## src/rtl/label_ram_arbiter_if.sv

```systemverilog
// Bundle between the label RAM arbiter and its surroundings: display tap,
// host writer, RAM port and status. master = environment, slave = arbiter.
interface label_ram_arbiter_if #(
   parameter int ADDR_W = 8,
   parameter int DATA_W = 8,
   parameter int QLG    = 2
);
   logic              disp_req;
   logic [ADDR_W-1:0] disp_addr;
   logic              vblank;
   logic              wr_valid;
   logic [ADDR_W-1:0] wr_addr;
   logic [DATA_W-1:0] wr_data;
   logic              wr_ready;
   logic              wr_done;
   logic [ADDR_W-1:0] ram_addr;
   logic              ram_we;
   logic [DATA_W-1:0] ram_din;
   logic [QLG:0]      q_count;
   logic [1:0]        state;
   logic              overflow;
   logic              starve;

   modport master (
      output disp_req, disp_addr, vblank, wr_valid, wr_addr, wr_data,
      input  wr_ready, wr_done, ram_addr, ram_we, ram_din, q_count, state,
             overflow, starve
   );

   modport slave (
      input  disp_req, disp_addr, vblank, wr_valid, wr_addr, wr_data,
      output wr_ready, wr_done, ram_addr, ram_we, ram_din, q_count, state,
             overflow, starve
   );
endinterface

```

## src/rtl/label_ram_arbiter.sv

```systemverilog
// Shares the single-port labels RAM: display reads always win, host writes
// are queued and drained in cycles where the display leaves the RAM idle.
module label_ram_arbiter #(
   parameter int          ADDR_W      = 8,
   parameter int          DATA_W      = 8,
   parameter int          QLG         = 2,
   parameter int          SYNC_VBLANK = 0,
   parameter logic [15:0] STARVE_MAX  = 16'd4096
) (
   input logic                clk,
   input logic                rst,
   label_ram_arbiter_if.slave bus
);
   localparam int           DEPTH   = 1 << QLG;
   localparam logic [QLG:0] DEPTH_C = (QLG+1)'(DEPTH);

   typedef enum logic [1:0] {IDLE = 2'd0, ARMED = 2'd1, DRAIN = 2'd2} state_t;

   logic [ADDR_W+DATA_W-1:0] mem_q [DEPTH];
   logic [ADDR_W+DATA_W-1:0] head;
   logic [QLG-1:0]           wr_ptr_q, wr_ptr_d, rd_ptr_q, rd_ptr_d;
   logic [QLG:0]             count_q, count_d;
   state_t                   state_q, state_d;
   logic                     wr_done_q, wr_done_d;
   logic                     overflow_q, overflow_d;
   logic                     starve_q, starve_d;
   logic [15:0]              wait_q, wait_d;
   logic                     win, push, pop, full, nonempty;

   always_comb begin
      full       = (count_q == DEPTH_C);
      nonempty   = (count_q != '0);
      win        = !bus.disp_req && ((SYNC_VBLANK == 0) || bus.vblank);
      push       = bus.wr_valid && !full;
      // An empty queue cannot pop, so a fresh entry only becomes head next cycle.
      pop        = win && nonempty;
      wr_ptr_d   = push ? wr_ptr_q + 1'b1 : wr_ptr_q;
      rd_ptr_d   = pop  ? rd_ptr_q + 1'b1 : rd_ptr_q;
      count_d    = count_q;
      if (push && !pop)
         count_d = count_q + 1'b1;
      else if (pop && !push)
         count_d = count_q - 1'b1;
      wr_done_d  = pop;
      overflow_d = overflow_q || (bus.wr_valid && full);
      wait_d     = wait_q;
      if (pop)
         wait_d = '0;
      else if (nonempty && (wait_q != 16'hFFFF))
         wait_d = wait_q + 16'd1;
      starve_d   = starve_q || (wait_q > STARVE_MAX);
   end

   always_comb begin
      state_d = state_q;
      case (state_q)
         IDLE:    if (nonempty) state_d = ARMED;
         ARMED:   if (win) state_d = DRAIN;
         DRAIN: begin
            if (count_d == '0)
               state_d = IDLE;
            else if (!win)
               state_d = ARMED;
         end
         default: state_d = IDLE;
      endcase
   end

   always_ff @(posedge clk or posedge rst) begin
      if (rst) begin
         wr_ptr_q   <= '0;
         rd_ptr_q   <= '0;
         count_q    <= '0;
         state_q    <= IDLE;
         wr_done_q  <= 1'b0;
         overflow_q <= 1'b0;
         starve_q   <= 1'b0;
         wait_q     <= '0;
      end else begin
         wr_ptr_q   <= wr_ptr_d;
         rd_ptr_q   <= rd_ptr_d;
         count_q    <= count_d;
         state_q    <= state_d;
         wr_done_q  <= wr_done_d;
         overflow_q <= overflow_d;
         starve_q   <= starve_d;
         wait_q     <= wait_d;
      end
   end

   // Queue payload carries no reset; occupancy is tracked by the pointers.
   always_ff @(posedge clk) begin
      if (push)
         mem_q[wr_ptr_q] <= {bus.wr_addr, bus.wr_data};
   end

   assign head         = mem_q[rd_ptr_q];
   assign bus.ram_we   = pop;
   assign bus.ram_addr = bus.disp_req ? bus.disp_addr : head[ADDR_W+DATA_W-1:DATA_W];
   assign bus.ram_din  = head[DATA_W-1:0];
   assign bus.wr_ready = !full;
   assign bus.wr_done  = wr_done_q;
   assign bus.q_count  = count_q;
   assign bus.state    = state_q;
   assign bus.overflow = overflow_q;
   assign bus.starve   = starve_q;
endmodule

```

## src/flat_wrapper.sv

```systemverilog
// flat-port wrapper written by rule: the top's interface ports become plain ports
module label_ram_arbiter_flat 
#(
   parameter int          ADDR_W      = 8,
   parameter int          DATA_W      = 8,
   parameter int          QLG         = 2,
   parameter int          SYNC_VBLANK = 0,
   parameter logic [15:0] STARVE_MAX  = 16'd4096
)
  (clk, rst, bus_disp_req, bus_disp_addr, bus_vblank, bus_wr_valid, bus_wr_addr, bus_wr_data, bus_wr_ready, bus_wr_done, bus_ram_addr, bus_ram_we, bus_ram_din, bus_q_count, bus_state, bus_overflow, bus_starve);
  label_ram_arbiter_if #(.ADDR_W(ADDR_W), .DATA_W(DATA_W), .QLG(QLG)) bus_i ();
  input logic clk;
  input logic rst;
  input wire logic [$bits(bus_i.disp_req)-1:0] bus_disp_req;
  input wire logic [$bits(bus_i.disp_addr)-1:0] bus_disp_addr;
  input wire logic [$bits(bus_i.vblank)-1:0] bus_vblank;
  input wire logic [$bits(bus_i.wr_valid)-1:0] bus_wr_valid;
  input wire logic [$bits(bus_i.wr_addr)-1:0] bus_wr_addr;
  input wire logic [$bits(bus_i.wr_data)-1:0] bus_wr_data;
  output wire logic [$bits(bus_i.wr_ready)-1:0] bus_wr_ready;
  output wire logic [$bits(bus_i.wr_done)-1:0] bus_wr_done;
  output wire logic [$bits(bus_i.ram_addr)-1:0] bus_ram_addr;
  output wire logic [$bits(bus_i.ram_we)-1:0] bus_ram_we;
  output wire logic [$bits(bus_i.ram_din)-1:0] bus_ram_din;
  output wire logic [$bits(bus_i.q_count)-1:0] bus_q_count;
  output wire logic [$bits(bus_i.state)-1:0] bus_state;
  output wire logic [$bits(bus_i.overflow)-1:0] bus_overflow;
  output wire logic [$bits(bus_i.starve)-1:0] bus_starve;
  assign bus_i.disp_req = bus_disp_req;
  assign bus_i.disp_addr = bus_disp_addr;
  assign bus_i.vblank = bus_vblank;
  assign bus_i.wr_valid = bus_wr_valid;
  assign bus_i.wr_addr = bus_wr_addr;
  assign bus_i.wr_data = bus_wr_data;
  assign bus_wr_ready = bus_i.wr_ready;
  assign bus_wr_done = bus_i.wr_done;
  assign bus_ram_addr = bus_i.ram_addr;
  assign bus_ram_we = bus_i.ram_we;
  assign bus_ram_din = bus_i.ram_din;
  assign bus_q_count = bus_i.q_count;
  assign bus_state = bus_i.state;
  assign bus_overflow = bus_i.overflow;
  assign bus_starve = bus_i.starve;
  label_ram_arbiter #(.ADDR_W(ADDR_W), .DATA_W(DATA_W), .QLG(QLG), .SYNC_VBLANK(SYNC_VBLANK), .STARVE_MAX(STARVE_MAX)) u_core (.clk(clk), .rst(rst), .bus(bus_i));
endmodule
```

## config.mk

```make
export PLATFORM = ihp-sg13g2
export DESIGN_NAME = label_ram_arbiter_flat
export DESIGN_NICKNAME = d
export VERILOG_FILES = /design/src/rtl/label_ram_arbiter_if.sv /design/src/rtl/label_ram_arbiter.sv /design/src/flat_wrapper.sv
export SDC_FILE = /design/constraint.sdc
export NUM_CORES = 1
export LEC_CHECK = 0
export BUFFER_PORTS_ARGS = -buffer_cell sg13g2_buf_2
export CAP_MARGIN = 25
export CORE_UTILIZATION = 42
export CTS_BUF_LIST = sg13g2_buf_4 sg13g2_buf_8
export DETAILED_ROUTE_END_ITERATION = 6
export PLACE_DENSITY = 0.7
export SLEW_MARGIN = 20
export SYNTH_ARGS = -nofsm -noshare
export SYNTH_HDL_FRONTEND = slang
export SYNTH_SLANG_ARGS = --single-unit
```

## constraint.sdc

```tcl
create_clock -name clk -period 2.3 [get_ports clk]
set_input_delay 0.575 -clock clk [delete_from_list [all_inputs] [get_ports clk]]
set_output_delay 0.575 -clock clk [all_outputs]
set_load 0.005 [all_outputs]
```

# After elaboration in Yosys (flattened, before gate mapping)

Memory sizes are Yosys's and may differ from the RTL's.
Cells that the tools add are included.

Flip-flop bits (word level): 28
RAM bits: 64
Input port bits: 29
Output and inout bits: 26
Word-level logic and storage cells: 51
Memories kept: 1

$add $sub $neg: 5
Order comparisons: 1
Equality and inequality tests: 7
Mux-type cells: 12
Reduce and logical (&&, ||, !) cells: 17

Memory list:

| memory       | words | width | read ports | clocked after memory_dff | write ports | line                    | text |
|---|---|---|---|---|---|---|---|
| u_core.mem_q | 4     | 16    | 1          | 0                        | 1           | label_ram_arbiter.sv:19 | `logic [ADDR_W+DATA_W-1:0] mem_q [DEPTH];` |

Operator list:

| operator              | number |
|---|---|
| $mux 16               | 2 |
| $add 16x1->16 const B | 1 |
| $gt 16x13->1 const B  | 1 |
| $ne 16x16->1 const B  | 1 |
| $mux 2                | 4 |
| $mux 8                | 1 |
| $logic_and 1x1->1     | 6 |
| $mux 3                | 2 |
| $pmux 2 s3            | 1 |
| $add 2x1->2 const B   | 2 |
| $logic_not 1->1       | 4 |
| $add 3x1->3 const B   | 1 |
| $eq 3x3->1 const B    | 1 |
| $logic_not 3->1       | 1 |
| $ne 3x2->1 const B    | 1 |
| $reduce_and 3->1      | 1 |
| $reduce_bool 3->1     | 1 |
| $sub 3x1->3 const B   | 1 |
| $eq 2x1->1 const B    | 1 |
| $eq 2x2->1 const B    | 1 |
| $logic_not 2->1       | 1 |
| $logic_or 1x1->1      | 2 |
| $mux 1                | 2 |
| $ne 2x1->1 const B    | 1 |
| other kinds (2)       | 2 |

# Depth between registers and ports, before layout

Depth in word-level cells: 10
Gate-level depth with buffers: 7
Depth with buffers taken out: 5

# Least setup slack after synthesis

No wires, ideal clock.

Path kind: input to output
Start point: input port bus_disp_req
End point: output port bus_ram_addr[0]
Arrival: 1.079 ns
Required time: 1.725 ns
Setup slack: 0.646 ns
Cell stages on the path: 3
Buffers on the path: 1
Cell sequence: buf_1 -> inv_1 -> mux2_1

Word-level cells in the longest chain between the ends: 1

Ends and longest elaborated chain:

| what            | line                    | text |
|---|---|---|
| start, declared | flat_wrapper.sv:14      | `input wire logic [$bits(bus_i.disp_req)-1:0] bus_disp_req;` |
| $mux 8          | label_ram_arbiter.sv:99 | `assign bus.ram_addr = bus.disp_req ? bus.disp_addr : head[ADDR_W+DATA_W-1:DATA_W];` |
| end, declared   | flat_wrapper.sv:22      | `output wire logic [$bits(bus_i.ram_addr)-1:0] bus_ram_addr;` |

Every way passes these cells.

# Final worst setup path

Start point: register u_core.rd_ptr_q[0]
End point: output port bus_ram_addr[7]

Word-level cells in the longest chain between the ends: 2

Ends and longest elaborated chain:

| what                   | line                    | text |
|---|---|---|
| start, declared        | label_ram_arbiter.sv:21 | `logic [QLG-1:0] wr_ptr_q, wr_ptr_d, rd_ptr_q, rd_ptr_d;` |
| start signal, assigned | label_ram_arbiter.sv:81 | `rd_ptr_q <= rd_ptr_d;` |
| $mem_v2 4x16           | -                       |  |
| $mux 8                 | label_ram_arbiter.sv:99 |  |

Every way passes these cells.

==> reports/metrics.yaml <==
yosys:
  yosys_register_bits: 92
  netlist_area_um2: 7890
  synth_cell_type_count: 36
  synth.yosys.warnings: 1
  synth.most_common_cell: "sg13g2_dfrbpq_1"
  synth_area_per_cell_um2: 24.3
  netlist_top_cells_area: "sg13g2_dfrbpq_1, sg13g2_mux2_1, sg13g2_mux4_1, sg13g2_mux2_2, sg13g2_a21oi_1"
  yosysTopAreaCellShare_pct: 57.2
  dominantRegCellSynth: "sg13g2_dfrbpq_1"
  seq_area_frac_synth_pct: 57.2
  post_synth_inst_count: 324
  synth_top_area_cell: "sg13g2_dfrbpq_1"
  synth_commonest_cells: "sg13g2_dfrbpq_1, sg13g2_mux2_1, sg13g2_mux2_2, sg13g2_mux4_1"
timing:
  finClkSkew_ns: 0.00413
  max_freq_ghz: 0.515
  relative_slew_margins_pct: 88.0
  final-setup-viol-count: 0
  tightestPinTransition_ns: 0.302
  fanout_violations: 1
  timing.final.max_slew_violations: 0
  period_share_pct: 84.5
  fin_setup_tns_ns: 0
  grt_setup_unrepaired: "no"
  shortest_clock_period_the_worst_path_allows_after_layout_ns: 1.94
  final_hold_viol_count: 0
drt:
  drt_first_iter_violations: 149
  post_drt_wl_per_cell_um: 26.8
  metal2_routed_length_mm: 6.97
  route.detailed.vias_per_inst: 5.89
  dr_wl_metal3_mm: 5.41
  dr_wl_metal4_um: 188
  detailedRoute.firstPassIterationCount: 5
  wirelength_mm: 12.6
  drtAntennaViolNets: 0
  num_vias: 2762
  drc: 0
setup_path:
  arrival_ns: 1.37
  destination_of_the_worst_register_to_register_timing_path: "u_core.mem_q[0][15]$_DFFE_PP_"
  crit_path_end_kind: "output pin"
  worst_r2r_path_depth: 6
  critical_path.startpoint_type: "register"
  endpoint: "bus_ram_addr[7]"
  crit-reg2reg-launch: "u_core.bus.q_count[2]$_DFF_PP0_"
  cp_max_fo: 7
  setup.worst_path.class: "register to output pin"
  setup.reg_to_reg.worst_slack_ns: 0.88
  worst_ep_required_time_ns: 1.73
  critical_path.startpoint: "u_core.rd_ptr_q[0]$_DFFE_PP0P_"
final_layout:
  register_area_um2: 4510
  final_instance_area_um2: 9210
  nets: 496
  finalNonFillerCells: 469
  layout-drive-gt1-share_pct: 20.9
  syn_to_final_growth_pct: 16.8
  n_fill_cell: 1004
  final_util_pct: 51.0
  multi_input_comb_area_um2: 3100
  number_of_antenna_diodes: 0
clock_network:
  tritoncts_num_sinks: 92
  library_cell_used_as_clock_root_buffer: "sg13g2_buf_4"
  htreeDepth: 4
  postCtsSetupRepairBufs: 0
  clk_pin_slew_worst_paths_ns: 0.04
  hold_buffer_count_at_cts: 0
  clk_latency_ns: 0.33
  cts_tree: "built"
  tritoncts.num_buffers: 17
  clockBufferDepth: 2
  post_cts_resized: 0
floorplan:
  floorplan.core_area_um2: 18000
  n_tap_cell: 0
  floorplan.rows: 35
  die_width_um: 172
  top_level_pins: 55
  initial_utilization_pct: 43.7
  die_height_um: 172
  fp.dieArea_um2: 29600
pwr:
  leakage_power_nw: 604
  power-per-cell-area_nw_per_um2: 638
  vdd_drop_max_mv: 10.9
global_route:
  largest_net_degree_at_the_start_of_global_routing: 17
  grt_first_pass_wirelength_mm: 19.7
  number_of_antenna_violations_at_the_first_check_in_global_routing: 0
  number_of_global_route_vias_before_repair: 2955
  overflow: 0
  globalRoutemetal4Util_pct: 0
  global_route.usage.metal3_pct: 9.19
  globalRoute.busiestLayer: "Metal2"
  grt_use_total_pct: 5.91
  grt.metal2_usage_pct: 15.1
placed_design:
  dpl_wire_length_mm: 9.53
  placedCellCount: 448
  placedInstanceArea_um2: 8790
  gp_congestion: 0.474
  numPortBuffers: 53
flow_run:
  cap_violations: 0
outcome:
  status: "complete, but fails checks"
  failing_checks: "fanout limit"
min_path:
  hold_class: "register to register"
[metal layers]
| metal | up-vias | share of wire (%) |
|---|---|---|
| Metal4 | 0 | 1.5 |
| Metal5 | - | 0 |
| Metal3 | 42 | 43 |
| Metal1 | 1497 | - |
| Metal2 | 1223 | 55 |
[worst max-delay path, stage by stage, from the launching register on]
cell and delay (ns):
sg13g2_dfrbpq_1 0.29, sg13g2_buf_2 0.25, sg13g2_mux4_1 0.29, sg13g2_mux2_1 0.12, sg13g2_buf_2 0.08
[where the power goes]
part           switching (W)  internal [W]
Sequential          0.000266       0.00308
Clock               0.000390      0.000529
Combinational       0.000582       0.00103
Total                0.00124       0.00464
[state kept, by name (all words and copies together), names as in the netlist, 2 cells and up]
| register | flops |
|---|---|
| u_core.bus.q_count | 3 |
| u_core.bus.state | 2 |
| u_core.mem_q | 64 |
| u_core.rd_ptr_q | 2 |
| u_core.wait_q | 16 |
| u_core.wr_ptr_q | 2 |
[how the worst min path moves through the flow]
| stage | start | to | slack [ns] | depth (start not counted) |
|---|---|---|---|---|
| CTS | u_core.bus.overflow$_DFF_PP0_ | u_core.bus.overflow$_DFF_PP0_ | 0.29 | 2 |
| finish | u_core.bus.overflow$_DFF_PP0_ | u_core.bus.overflow$_DFF_PP0_ | 0.29 | 2 |
| global route | u_core.wait_q[3]$_DFFE_PP0P_ | u_core.wait_q[3]$_DFFE_PP0P_ | 0.33 | 2 |
| floorplan | u_core.bus.overflow$_DFF_PP0_ | u_core.bus.overflow$_DFF_PP0_ | 0.27 | 2 |
| global placement | u_core.bus.overflow$_DFF_PP0_ | u_core.bus.overflow$_DFF_PP0_ | 0.28 | 2 |
| detailed placement | u_core.bus.overflow$_DFF_PP0_ | u_core.bus.overflow$_DFF_PP0_ | 0.28 | 2 |
[kinds of logic (layout without fill, tap and decap cells)]
group,after synthesis,in the layout,synth area share [%]
xor gates and xnor gates,6,6,1.10
other,1,64,0.0920
AOI/OAI and AO/OA,30,30,3.68
and+or+nand+nor,80,80,9.66
DFF,92,92,57.2
buffers and inverters,26,108,3.41
muxes,89,89,24.9
[area by class of cell]
| cell class | instances | share of cell area [%] |
|---|---|---|
| tie cells | 64 | 5.05 |
| repair buffers | 77 | 7.21 |
| clock buffers | 17 | 4.26 |
| inverters | 10 | 0.591 |
| multi-input cells | 205 | 33.7 |
| flip-flops and latches | 92 | 49.0 |
| clock inverters | 4 | 0.236 |
[through the flow]
stage / hold WS, ns / power, W / setup WS [ns]
finish: 0.295 / 0.00588 / 0.357
global route: 0.328 / 0.00617 / 0.284
CTS: 0.293 / 0.00594 / 0.349
detailed placement: 0.278 / 0.00501 / 0.476
global placement: 0.275 / 0.00496 / 0.529
floorplan: 0.267 / 0.00454 / 0.646
[layout by cell type (no fill, tap or decap), types with 5 or more instances in the layout]
cell	count
sg13g2_nor3_1	9
sg13g2_o21ai_1	10
sg13g2_nand3_1	7
sg13g2_buf_1	19
sg13g2_inv_1	14
sg13g2_mux4_1	16
sg13g2_mux2_1	57
sg13g2_a21oi_1	14
sg13g2_nand4_1	5
sg13g2_dfrbpq_1	92
sg13g2_nor4_1	6
sg13g2_nor2b_1	8
sg13g2_buf_2	58
sg13g2_buf_8	16
sg13g2_nor2_1	9
sg13g2_nand2_1	14
sg13g2_mux2_2	16
sg13g2_tiehi	64
(Power assumes the default switching activity.)
